==> config.mk <==
export PLATFORM = ihp-sg13g2
export DESIGN_NAME = load_store_unit
export DESIGN_NICKNAME = d
export VERILOG_FILES = /design/src/rtl/lsu_pkg.sv /design/src/rtl/lsu_lane_align.sv /design/src/rtl/load_store_unit.sv
export SDC_FILE = /design/constraint.sdc
export NUM_CORES = 1
export LEC_CHECK = 0
export CAP_MARGIN = 25
export CORE_MARGIN = 20
export CORE_UTILIZATION = 55
export CTS_CLUSTER_SIZE = 4
export DETAILED_ROUTE_END_ITERATION = 7
export DONT_BUFFER_PORTS = 1
export PLACE_DENSITY_LB_ADDON = 0.08
export RECOVER_POWER = 50
export SKIP_CTS_REPAIR_TIMING = 1
export SLEW_MARGIN = 30
export SYNTH_ARGS = -nofsm -noshare
export SYNTH_HDL_FRONTEND = slang
export SYNTH_SLANG_ARGS = --single-unit
export TNS_END_PERCENT = 100
==> constraint.sdc <==
create_clock -name clk -period 1.5 [get_ports clk]
set_clock_uncertainty 0.1 [all_clocks]
set_input_delay 0.075 -clock clk [delete_from_list [all_inputs] [get_ports clk]]
set_output_delay 0.075 -clock clk [all_outputs]
set_load 0.005 [all_outputs]
==> src/rtl/lsu_pkg.sv <==
// Shared encodings, state enum and request payload for the load/store unit.
package lsu_pkg;

    localparam int unsigned XLEN              = 32;
    localparam int unsigned DEFAULT_MEM_WORDS = 41;

    localparam logic [1:0] SZ_BYTE = 2'b00;
    localparam logic [1:0] SZ_HALF = 2'b01;
    localparam logic [1:0] SZ_WORD = 2'b10;

    localparam int unsigned FLT_MISALIGN = 0;
    localparam int unsigned FLT_RANGE    = 1;

    typedef enum logic [2:0] {
        ST_IDLE,
        ST_READ,
        ST_WAIT,
        ST_WRITE,
        ST_RESP
    } lsu_state_e;

    // Request fields captured at accept and used for the rest of the transaction.
    typedef struct packed {
        logic            we;
        logic [1:0]      size;
        logic            zero_ext;
        logic [1:0]      offset;
        logic [XLEN-1:0] wdata;
        logic [4:0]      rd;
    } lsu_req_t;

    // Size 11 is never a legal access, so it reports as misaligned.
    function automatic logic is_misaligned(input logic [1:0] size, input logic [1:0] offset);
        case (size)
            SZ_BYTE: return 1'b0;
            SZ_HALF: return offset[0];
            SZ_WORD: return offset != 2'b00;
            default: return 1'b1;
        endcase
    endfunction

endpackage

==> src/rtl/lsu_lane_align.sv <==
// Little-endian lane extract/extend for loads and lane merge for sub-word stores.
module lsu_lane_align
    import lsu_pkg::*;
(
    input  logic [XLEN-1:0] word,
    input  logic [1:0]      offset,
    input  logic [1:0]      size,
    input  logic            zero_ext,
    input  logic [XLEN-1:0] store_data,
    output logic [XLEN-1:0] load_value,
    output logic [XLEN-1:0] store_word
);

    logic [4:0]  byte_shamt;
    logic [4:0]  half_shamt;
    logic [7:0]  byte_lane;
    logic [15:0] half_lane;

    always_comb begin
        byte_shamt = {offset, 3'b000};
        half_shamt = {offset[1], 4'b0000};
        byte_lane  = 8'(word >> byte_shamt);
        half_lane  = 16'(word >> half_shamt);
        load_value = word;
        store_word = store_data;
        case (size)
            SZ_BYTE: begin
                load_value = zero_ext ? XLEN'(byte_lane)
                                      : {{(XLEN-8){byte_lane[7]}}, byte_lane};
                store_word = (word & ~(32'h0000_00FF << byte_shamt))
                           | (XLEN'(store_data[7:0]) << byte_shamt);
            end
            SZ_HALF: begin
                load_value = zero_ext ? XLEN'(half_lane)
                                      : {{(XLEN-16){half_lane[15]}}, half_lane};
                store_word = (word & ~(32'h0000_FFFF << half_shamt))
                           | (XLEN'(store_data[15:0]) << half_shamt);
            end
            default: ;
        endcase
    end

endmodule

==> src/rtl/load_store_unit.sv <==
// Memory-stage load/store unit: byte/half/word access to a word-addressed memory,
// with read-modify-write for sub-word stores and extended, tagged load results.
module load_store_unit
    import lsu_pkg::*;
#(
    parameter int unsigned MEM_WORDS = DEFAULT_MEM_WORDS
) (
    input  logic            clk,
    input  logic            reset,
    input  logic            req_valid,
    output logic            req_ready,
    input  logic            req_we,
    input  logic [1:0]      req_size,
    input  logic            req_unsigned,
    input  logic [XLEN-1:0] req_addr,
    input  logic [XLEN-1:0] req_wdata,
    input  logic [4:0]      req_rd,
    output logic            resp_valid,
    input  logic            resp_ready,
    output logic [XLEN-1:0] resp_data,
    output logic [4:0]      resp_rd,
    output logic [1:0]      resp_fault,
    output logic [XLEN-1:0] mem_address,
    output logic [XLEN-1:0] mem_write_data,
    output logic            mem_write_signal,
    input  logic [XLEN-1:0] mem_read_data
);

    lsu_state_e      state;
    lsu_req_t        req_q;
    logic [1:0]      fault_c;
    logic [XLEN-1:0] load_value;
    logic [XLEN-1:0] store_word;

    assign req_ready        = (state == ST_IDLE) && !reset;
    assign mem_write_signal = (state == ST_WRITE) && !reset;

    // Fault classification of the incoming request, used only on the accept edge.
    always_comb begin
        fault_c               = '0;
        fault_c[FLT_MISALIGN] = is_misaligned(req_size, req_addr[1:0]);
        fault_c[FLT_RANGE]    = XLEN'(req_addr[XLEN-1:2]) >= MEM_WORDS;
    end

    lsu_lane_align u_lane_align (
        .word       (mem_read_data),
        .offset     (req_q.offset),
        .size       (req_q.size),
        .zero_ext   (req_q.zero_ext),
        .store_data (req_q.wdata),
        .load_value (load_value),
        .store_word (store_word)
    );

    always_ff @(posedge clk) begin
        if (reset) begin
            state          <= ST_IDLE;
            req_q          <= '0;
            resp_valid     <= 1'b0;
            resp_data      <= '0;
            resp_rd        <= '0;
            resp_fault     <= '0;
            mem_address    <= '0;
            mem_write_data <= '0;
        end else begin
            case (state)
                ST_IDLE: begin
                    if (req_valid) begin
                        req_q.we       <= req_we;
                        req_q.size     <= req_size;
                        req_q.zero_ext <= req_unsigned;
                        req_q.offset   <= req_addr[1:0];
                        req_q.wdata    <= req_wdata;
                        req_q.rd       <= req_rd;
                        if (fault_c != 2'b00) begin
                            // Faulting requests never touch memory.
                            resp_valid <= 1'b1;
                            resp_fault <= fault_c;
                            resp_data  <= '0;
                            resp_rd    <= '0;
                            state      <= ST_RESP;
                        end else begin
                            mem_address <= XLEN'(req_addr[XLEN-1:2]);
                            if (req_we && (req_size == SZ_WORD)) begin
                                mem_write_data <= req_wdata;
                                state          <= ST_WRITE;
                            end else begin
                                state <= ST_READ;
                            end
                        end
                    end
                end
                ST_READ: begin
                    state <= ST_WAIT;
                end
                ST_WAIT: begin
                    if (req_q.we) begin
                        mem_write_data <= store_word;
                        state          <= ST_WRITE;
                    end else begin
                        resp_valid <= 1'b1;
                        resp_data  <= load_value;
                        resp_rd    <= req_q.rd;
                        resp_fault <= '0;
                        state      <= ST_RESP;
                    end
                end
                ST_WRITE: begin
                    resp_valid <= 1'b1;
                    resp_data  <= '0;
                    resp_rd    <= '0;
                    resp_fault <= '0;
                    state      <= ST_RESP;
                end
                ST_RESP: begin
                    if (resp_ready) begin
                        resp_valid <= 1'b0;
                        state      <= ST_IDLE;
                    end
                end
                default: begin
                    state <= ST_IDLE;
                end
            endcase
        end
    end

endmodule

==> ihp-sg13g2_excerpts/config.mk <==
# From ihp-sg13g2/config.mk (excerpt)
# A value set with ?= is a default, which the design's own settings replace.
export DONT_USE_CELLS += \
sg13g2_lgcp_1 \
sg13g2_sighold \
sg13g2_slgcp_1 \
sg13g2_dfrbp_2
export IO_PLACER_V ?= Metal2
export IO_PLACER_H ?= Metal3
export CORE_MARGIN ?= 17.5
export PLACE_DENSITY ?= 0.65
export MIN_ROUTING_LAYER    ?= Metal2
export MAX_ROUTING_LAYER    ?= Metal5
==> ihp-sg13g2_excerpts/tech.lef <==
# From ihp-sg13g2/lef/sg13g2_tech.lef (excerpt)
LAYER Metal1
  TYPE ROUTING ;
  DIRECTION HORIZONTAL ;
  PITCH 0.42 ;
  WIDTH 0.16 ;
END Metal1
LAYER Metal2
  TYPE ROUTING ;
  DIRECTION VERTICAL ;
  PITCH 0.48 ;
  WIDTH 0.20 ;
END Metal2
LAYER Metal3
  TYPE ROUTING ;
  DIRECTION HORIZONTAL ;
  PITCH 0.42 ;
  WIDTH 0.20 ;
END Metal3
LAYER Metal4
  TYPE ROUTING ;
  DIRECTION VERTICAL ;
  PITCH 0.48 ;
  WIDTH 0.20 ;
END Metal4
LAYER Metal5
  TYPE ROUTING ;
  DIRECTION HORIZONTAL ;
  PITCH 0.42 ;
  WIDTH 0.20 ;
END Metal5
# From ihp-sg13g2/lef/sg13g2_stdcell.lef (excerpt)
SITE CoreSite
  CLASS CORE ;
  SIZE 0.48 BY 3.78 ;
END CoreSite
==> ihp-sg13g2_excerpts/setRC.tcl <==
# From ihp-sg13g2/setRC.tcl (excerpt)
# Resistance in kohm and capacitance in pF, per um of wire. Final timing uses extracted values instead.
set_layer_rc -layer Metal2 -resistance 2.53519E-03 -capacitance 1.69121E-04
set_layer_rc -layer Metal3 -resistance 1.54329E-03 -capacitance 1.82832E-04
set_layer_rc -layer Metal4 -resistance 6.31424E-04 -capacitance 1.66454E-04
set_layer_rc -layer Metal5 -resistance 6.84051E-04 -capacitance 8.57431E-05
set_wire_rc -signal -resistance 2.07259E-03 -capacitance 1.73072E-04
set_wire_rc -clock -resistance 2.48603E-03 -capacitance 1.44812E-04
==> ihp-sg13g2_excerpts/cells.lib <==
/* An excerpt, not the whole library; the values are those that the flow read. It holds, for a
   selection of cell families, the type with the most total area after synthesis. Some cells of the
   worst setup path after synthesis are included. Delay tables are given for some arcs of that path,
   cut to the rows and columns near its slews and loads. Where several tables fit an arc's edges,
   the slowest sets its delay; tables that set no delay on this path are left out. Everything else
   is left out. */
/* ihp-sg13g2/lib/sg13g2_stdcell_typ_1p20V_25C.lib */
library (sg13g2_stdcell_typ_1p20V_25C) {
  delay_model : table_lookup;
  capacitive_load_unit (1,pf);
  leakage_power_unit : "1pW";
  time_unit : "1ns";
  voltage_unit : "1V";
  nom_temperature : 25;
  nom_voltage : 1.2;
  operating_conditions (sg13g2_stdcell_typ_1p20V_25C) {
    process : 1;
    temperature : 25;
    voltage : 1.2;
  }
  lu_table_template (TIMING_DELAY_7x7ds1) {
    variable_1 : input_net_transition;
    variable_2 : total_output_net_capacitance;
  }
  cell (sg13g2_a21oi_1) {
    area : 9.072;
    cell_leakage_power : 114.477;
    pin (Y) {
      direction : "output";
      function : "!((A1*A2)+B1)";
      max_capacitance : 0.3;
    }
    pin (A1) {
      direction : "input";
      capacitance : 0.00301392;
      rise_capacitance : 0.00298592;
      fall_capacitance : 0.00304192;
    }
    pin (A2) {
      direction : "input";
      capacitance : 0.00304949;
      rise_capacitance : 0.00309582;
      fall_capacitance : 0.00300316;
    }
    pin (B1) {
      direction : "input";
      capacitance : 0.00287829;
      rise_capacitance : 0.0029488;
      fall_capacitance : 0.00280779;
    }
  }
  cell (sg13g2_a21oi_2) {
    area : 14.5152;
    pin (Y) {
      direction : "output";
      function : "!((A1*A2)+B1)";
      max_capacitance : 0.6;
      timing () {
        related_pin : "B1";
        timing_sense : negative_unate;
        timing_type : combinational;
        when : "(A1 * !A2)";
        cell_fall (TIMING_DELAY_7x7ds1) {
          index_1 ("0.0186, 0.0966");
          index_2 ("0.001, 0.0468");
          values ( \
            "0.0200406, 0.0739098", \
            "0.0394624, 0.119988" \
          );
        }
      }
    }
    pin (A1) {
      direction : "input";
      capacitance : 0.00581304;
      rise_capacitance : 0.00575811;
      fall_capacitance : 0.00586796;
    }
    pin (A2) {
      direction : "input";
      capacitance : 0.00608028;
      rise_capacitance : 0.00617136;
      fall_capacitance : 0.0059892;
    }
    pin (B1) {
      direction : "input";
      capacitance : 0.00564011;
      rise_capacitance : 0.00578165;
      fall_capacitance : 0.00549856;
    }
  }
  cell (sg13g2_buf_8) {
    area : 23.5872;
    pin (X) {
      direction : "output";
      function : "A";
      max_capacitance : 2.4;
      timing () {
        related_pin : "A";
        timing_sense : positive_unate;
        timing_type : combinational;
        cell_rise (TIMING_DELAY_7x7ds1) {
          index_1 ("0.0186, 0.0966, 0.174, 0.3294, 0.6408");
          index_2 ("0.001, 0.1872, 0.312");
          values ( \
            "0.0558704, 0.128711, 0.172578", \
            "0.0936785, 0.167695, 0.211413", \
            "0.118276, 0.194256, 0.23788", \
            "0.153844, 0.234287, 0.277558", \
            "0.202884, 0.292883, 0.335451" \
          );
        }
      }
    }
    pin (A) {
      direction : "input";
      capacitance : 0.00856578;
      rise_capacitance : 0.00870885;
      fall_capacitance : 0.00842272;
    }
  }
  cell (sg13g2_dfrbpq_1) {
    area : 48.9888;
    cell_leakage_power : 510.516;
    pin (Q) {
      direction : "output";
      function : "IQ";
      max_capacitance : 0.3;
      timing () {
        related_pin : "CLK";
        timing_sense : non_unate;
        timing_type : rising_edge;
        cell_rise (TIMING_DELAY_7x7ds1) {
          index_1 ("0.0186, 0.0966");
          index_2 ("0.001, 0.0234");
          values ( \
            "0.156312, 0.221556", \
            "0.193883, 0.259702" \
          );
        }
      }
    }
    pin (CLK) {
      direction : "input";
      capacitance : 0.00276968;
      rise_capacitance : 0.00296935;
      fall_capacitance : 0.00253673;
    }
    pin (D) {
      direction : "input";
      capacitance : 0.00141962;
      rise_capacitance : 0.00140953;
      fall_capacitance : 0.00142972;
    }
    pin (RESET_B) {
      direction : "input";
      capacitance : 0.00508666;
      rise_capacitance : 0.00509659;
      fall_capacitance : 0.00507838;
    }
    ff (IQ,IQN) {
      clear : "RESET_B'";
      clocked_on : "CLK";
      next_state : "D";
    }
  }
  cell (sg13g2_mux2_1) {
    area : 18.144;
    cell_leakage_power : 246.339;
    pin (X) {
      direction : "output";
      function : "(!S*A0)+(S*A1)";
      max_capacitance : 0.3;
    }
    pin (A0) {
      direction : "input";
      capacitance : 0.00278055;
      rise_capacitance : 0.00282301;
      fall_capacitance : 0.00273808;
    }
    pin (A1) {
      direction : "input";
      capacitance : 0.00288461;
      rise_capacitance : 0.0029269;
      fall_capacitance : 0.00284232;
    }
    pin (S) {
      direction : "input";
      capacitance : 0.00505031;
      rise_capacitance : 0.00509659;
      fall_capacitance : 0.00500403;
    }
  }
  cell (sg13g2_nand2_1) {
    area : 7.2576;
    cell_leakage_power : 81.2456;
    pin (Y) {
      direction : "output";
      function : "!(A*B)";
      max_capacitance : 0.3;
    }
    pin (A) {
      direction : "input";
      capacitance : 0.00288593;
      rise_capacitance : 0.00292764;
      fall_capacitance : 0.00284422;
    }
    pin (B) {
      direction : "input";
      capacitance : 0.00297812;
      rise_capacitance : 0.00309603;
      fall_capacitance : 0.0028602;
    }
  }
  cell (sg13g2_nand2b_2) {
    area : 14.5152;
    pin (Y) {
      direction : "output";
      function : "!(!A_N*B)";
      max_capacitance : 0.6;
      timing () {
        related_pin : "B";
        timing_sense : negative_unate;
        timing_type : combinational;
        cell_fall (TIMING_DELAY_7x7ds1) {
          index_1 ("0.0186, 0.0966");
          index_2 ("0.001, 0.0468");
          values ( \
            "0.0274965, 0.129096", \
            "0.0485484, 0.170376" \
          );
        }
      }
    }
    pin (A_N) {
      direction : "input";
      capacitance : 0.00219968;
      rise_capacitance : 0.00223209;
      fall_capacitance : 0.00216728;
    }
    pin (B) {
      direction : "input";
      capacitance : 0.00561566;
      rise_capacitance : 0.00570838;
      fall_capacitance : 0.00552294;
    }
  }
  cell (sg13g2_nor2b_2) {
    area : 12.7008;
    pin (Y) {
      direction : "output";
      function : "!(A+!B_N)";
      max_capacitance : 0.6;
      timing () {
        related_pin : "B_N";
        timing_sense : positive_unate;
        timing_type : combinational;
        cell_rise (TIMING_DELAY_7x7ds1) {
          index_1 ("0.0186, 0.0966, 0.174");
          index_2 ("0.001, 0.0468");
          values ( \
            "0.0785573, 0.213982", \
            "0.116584, 0.252127", \
            "0.14183, 0.278166" \
          );
        }
      }
    }
    pin (A) {
      direction : "input";
      capacitance : 0.00567165;
      rise_capacitance : 0.00582798;
      fall_capacitance : 0.00551533;
    }
    pin (B_N) {
      direction : "input";
      capacitance : 0.00268047;
      rise_capacitance : 0.00272502;
      fall_capacitance : 0.00263592;
    }
  }
  cell (sg13g2_nor4_2) {
    area : 21.7728;
    pin (Y) {
      direction : "output";
      function : "!(A+B+C+D)";
      max_capacitance : 0.6;
      timing () {
        related_pin : "C";
        timing_sense : negative_unate;
        timing_type : combinational;
        cell_rise (TIMING_DELAY_7x7ds1) {
          index_1 ("0.0186, 0.0966");
          index_2 ("0.001, 0.0468, 0.078");
          values ( \
            "0.0914896, 0.366506, 0.550948", \
            "0.115165, 0.392629, 0.577629" \
          );
        }
      }
    }
    pin (A) {
      direction : "input";
      capacitance : 0.00575888;
      rise_capacitance : 0.00569235;
      fall_capacitance : 0.0058254;
    }
    pin (B) {
      direction : "input";
      capacitance : 0.00571716;
      rise_capacitance : 0.00569981;
      fall_capacitance : 0.0057345;
    }
    pin (C) {
      direction : "input";
      capacitance : 0.00567206;
      rise_capacitance : 0.00570015;
      fall_capacitance : 0.00564397;
    }
    pin (D) {
      direction : "input";
      capacitance : 0.00553397;
      rise_capacitance : 0.00571868;
      fall_capacitance : 0.00534926;
    }
  }
  cell (sg13g2_o21ai_1) {
    area : 9.072;
    pin (Y) {
      direction : "output";
      function : "!((A1+A2)*B1)";
      max_capacitance : 0.3;
      timing () {
        related_pin : "A2";
        timing_sense : negative_unate;
        timing_type : combinational;
        cell_rise (TIMING_DELAY_7x7ds1) {
          index_1 ("0.0186, 0.0966");
          index_2 ("0.001, 0.0234, 0.039");
          values ( \
            "0.0584838, 0.216364, 0.323736", \
            "0.0878974, 0.251992, 0.359716" \
          );
        }
      }
    }
    pin (A1) {
      direction : "input";
      capacitance : 0.00337155;
      rise_capacitance : 0.00346418;
      fall_capacitance : 0.00327892;
    }
    pin (A2) {
      direction : "input";
      capacitance : 0.0033406;
      rise_capacitance : 0.00352754;
      fall_capacitance : 0.00315366;
    }
    pin (B1) {
      direction : "input";
      capacitance : 0.00320963;
      rise_capacitance : 0.00329962;
      fall_capacitance : 0.00311964;
    }
  }
}
# --- Cells and area after synthesis, for the excerpt's cell types ---
synth_cell_usage:
  columns: ["cell_type", "n", "area_um2"]
  rows:
  - ["dfrbpq_1", 148, 7250.3]
  - ["a21oi_1", 132, 1197.5]
  - ["nand2_1", 155, 1124.9]
  - ["mux2_1", 24, 435.5]
  - ["o21ai_1", 37, 335.7]
  - ["a21oi_2", 13, 188.7]
  - ["buf_8", 2, 47.2]
  - ["nor4_2", 2, 43.5]
  - ["nor2b_2", 2, 25.4]
  - ["nand2b_2", 1, 14.5]
  - ["other types (23)", 370, 3598.0]
  - ["total", 886, 14261.2]

# --- Cell delays on the worst setup path before layout ---
# No wires, ideal clock.
synth_launch:
  path_type: "flip-flop to flip-flop"
  launch_clk_at_ns: 0.0000
synth_path_arcs:
  columns: ["cell_type", "pins", "edge_in_out", "in_slew_ns", "load_pF", "arc_delay_ns", "out_arrival_ns"]
  rows:
  - ["dfrbpq_1", "CLK->Q", "rise->rise", 0.0000, 0.0087, 0.1698, 0.1698]
  - ["buf_8", "A->X", "rise->rise", 0.0467, 0.0253, 0.0791, 0.2488]
  - ["nor2b_2", "B_N->Y", "rise->rise", 0.0274, 0.0116, 0.1140, 0.3629]
  - ["nor2b_2", "B_N->Y", "rise->rise", 0.0685, 0.0129, 0.1380, 0.5009]
  - ["nand2b_2", "B->Y", "rise->fall", 0.0755, 0.0036, 0.0493, 0.5502]
  - ["buf_4", "A->X", "fall->fall", 0.0345, 0.0271, 0.0882, 0.6385]
  - ["nor4_2", "C->Y", "fall->rise", 0.0358, 0.0264, 0.2496, 0.8880]
  - ["buf_8", "A->X", "rise->rise", 0.2793, 0.0578, 0.1665, 1.0545]
  - ["a21oi_2", "B1->Y", "rise->fall", 0.0521, 0.0032, 0.0314, 1.0859]
  - ["o21ai_1", "A2->Y", "fall->rise", 0.0427, 0.0014, 0.0705, 1.1564]
synth_capture:
  t_arrival_ns: 1.1564
  required_ns: 1.2730
  path_slack_ns: 0.1166

==> impl_results.md <==
* Drc violations at 0
* Inserted Clock Buffers at 49
* Antenna violations before repair at 0
* Ant diodes at 0
* Die area at 40400 um2
* CP most frequent cell: buf_2
* Final hold slack at -0.0264 ns
* Req. time, crit path at 1.63 ns
* CP cell instances: buf_4 > buf_2 > buf_1 > and2_1 > buf_2 > a21oi_2 > o21ai_1
* Area Overhead vs Synth at 31.8%
* Synth top area share at around half
* Worst skew pair latency at between 0.3 and 0.4 ns
* Crit Path Category: flop to flop
* Post-Synthesis Cell Area at between 10000 and 15000 um2
* Vias in the first global route at slightly below 7000
* Area of the multi-input gates at between 6000 and 7000 um2
* H-tree Lvls at 5
* Max Root-Sink Buffers at 3
* Violated checks: hold timing, fanout limit
* Status: finished with violations
* Critical path's largest stage delay at around 0.26 ns
* Seq. cell area at between 7000 and 8000 um2
* CTS tree: done
* Dpl cells at around 1000
* Pre-antenna DRT Iters at 5
* CP endpoint: resp_data[28]$_SDFFE_PP0P_
* Root Driver: buf_8
* Max Cap Violations at 0
* Synth area leaders: dfrbpq_1 (51%), a21oi_1 (8.4%), nand2_1 (7.9%), a22oi_1 (3.7%), mux2_1 (3.1%)
* First-pass GRT wire length at 50700 um
* Nets@finish at 1308
* Leak Pwr at 528 nW
* Cells after synthesis at 886
* Max-fanout violation count at 3
* Worst Hold Class: input port to flop
* Die width at ~200 um
* DR vias at about 7600
* Iteration-0 DRC count of the detailed router at about 520
* Place WS at -0.0433 ns
* Slew Limit Fails at 0
* Standard-cell rows at 41
* Largest net degree at the start of global routing at 130
* Grt ovf at 0
* Non-filler cells, final at approximately 1200
* Critical Path Source: req_q[41]$_SDFFE_PP0P_
* Crit path DAT at about 1.6 ns
* RSZ-0062 raised after global routing: yes
* Period utilization at ~95%
* Post-DRT Antenna Nets at 0
* GP Congestion at about 0.63
* Core region area at between 20000 and 25000 um2
* Final setup TNS at 0 ns
* Syn Area/Cell at about 16 um2
* Critical path launch point type: flop
* Final min period at approximately 1.4 ns
* Reg2reg path depth at 7
* Sequential share of the synthesized area at 50.8%
* Setup-failing EPs final at 0
* Yosys top cell by area: dfrbpq_1
* Fmax at 0.700 GHz
* Peak fanout along the critical path at 8
* Reg-to-reg endpoint: resp_data[28]$_SDFFE_PP0P_
* Dpl hpwl at around 28000 um
* Routed WL per cell at roughly 32 um
* Tap cells at 0
* Clk pin slew, worst setup/hold paths at 0.03 ns
* Number of vias per cell at 6.25
* PD cells at 582 nW/um2
* Ys Warns at 1
* Layout fillers at approximately 1100
* Worst setup margin at between 0.07 and 0.08 ns
* Worst setup EP type: flop
* Reg2reg start: req_q[41]$_SDFFE_PP0P_
* Total Routing Usage GR at 11.3%
* Die Height at slightly above 200 um
* Relative slew slack at between 80% and 90%
* Initial Util at 57.2%
* Number of synthesized register bits at 148
* Slowest CP cell: dfrbpq_1
* Max rail drop VDD at around 41 mV
* Final WL at just under 40000 um
* # clock sinks at about 150
* R2R Setup Slk at ~0.071 ns
* Yosys cell types at 33
* Slew @ Worst Pin at 0.316 ns
* PortBufs at 0
* Hold Fails Final Rpt at 5
* I/O pin cnt at ~220
* Share of cells above drive strength 1 at about a tenth
==> flip-flops by register name, summed over array words and instances, names as in the netlist <==
| signal | cells |
|---|---|
| mem_write_data | 32 |
| resp_fault | 2 |
| mem_address | 30 |
| resp_valid | 1 |
| resp_rd | 5 |
| resp_data | 32 |
| req_q | 43 |
| state | 3 |
==> Yosys cell counts, drive strengths merged <==
library cell,count
and2,35
o21ai,37
dfrbpq,148
or2,13
a21o,13
or3,2
nand3b,28
a22oi,48
nor2b,15
nor4,9
a221oi,16
nand4,2
mux4,1
mux2,24
tiehi,1
nand2b,31
a21oi,145
and3,8
tielo,1
nor3,8
nor2,29
inv,19
buf,84
nand3,14
nand2,155
==> worst min-delay path by stage <==
stage	slack [ns]	start	cells after the start	to
detailed placement	0.09	req_wdata[15]	2	req_q[20]$_SDFFE_PP0P_
global route	0.004	mem_read_data[28]	5	resp_data[12]$_SDFFE_PP0P_
CTS	-0.31	req_wdata[21]	2	req_q[26]$_SDFFE_PP0P_
global placement	0.08	req_rd[0]	2	req_q[0]$_SDFFE_PP0P_
finish	-0.03	req_size[0]	4	resp_fault[0]$_SDFFE_PP0P_
floorplan	0.08	req_rd[0]	2	req_q[0]$_SDFFE_PP0P_
==> cell families (layout without fill, tap and decap cells) <==
family          after synthesis  count (layout)  synth area share (%)
buf+inv                     103             278                  5.92
other cells                   2             150                 0.102
simple gates                349             349                  21.3
compound gates              259             259                  18.5
mux                          25              25                  3.32
flops                       148             148                  50.8
==> placed cells by master (no fill, tap or decap), drive strengths merged, types with 29 or more instances in the layout <==
master	n
a21oi	145
o21ai	37
inv	31
buf	161
and2	35
nand2b	31
a22oi	48
dfrbpq	148
dlygate4sd3	86
tiehi	148
nand2	155
nor2	29
==> power by group <==
| group | internal [W] | switching [W] |
|---|---|---|
| clock network | 0.00318 | 0.00143 |
| registers | 0.00545 | 0.0000523 |
| logic | 0.000383 | 0.000435 |
| total | 0.00902 | 0.00192 |
==> per-layer routing <==
metal | wire [um] | global-route usage [%] | up-vias | part of all wire [%]
Metal2 | 19100 | 27.7 | 3575 | 50
Metal3 | 17100 | 18.1 | 303 | 45
Metal1 | - | - | 3673 | -
Metal4 | 2220 | 0.508 | 4 | 5.8
Metal5 | 36 | 0 | - | 0.094
==> critical path: cells and delay by family (launching register included) <==
kind / cells / cell delay, ns
flip-flops: 1 / 0.26
AND/OR/NAND/NOR: 1 / 0.14
AO/OA/AOI/OAI: 2 / 0.19
buffers and inverters: 4 / 0.59
==> metrics by stage <==
step	cell area (um2)	total power [W]	hold slack [ns]	util, %
floorplan	15300	0.00595	0.0808	-
global placement	15500	0.00608	0.0833	62.4
detailed placement	15500	0.00610	0.0898	62.4
CTS	17100	0.0107	-0.307	68.7
global route	18800	0.0112	0.00394	75.4
finish	18800	0.0109	-0.0264	75.4
==> cell type report <==
type                    instances  area share [%]
multi-input cells             633            32.8
inverters                      19           0.550
tie cells                     150            5.79
flip-flops and latches        148            38.6
repair buffers                198            13.9
clock inverters                12           0.347
clock buffers                  49            8.00
(Power assumes the default switching activity.)
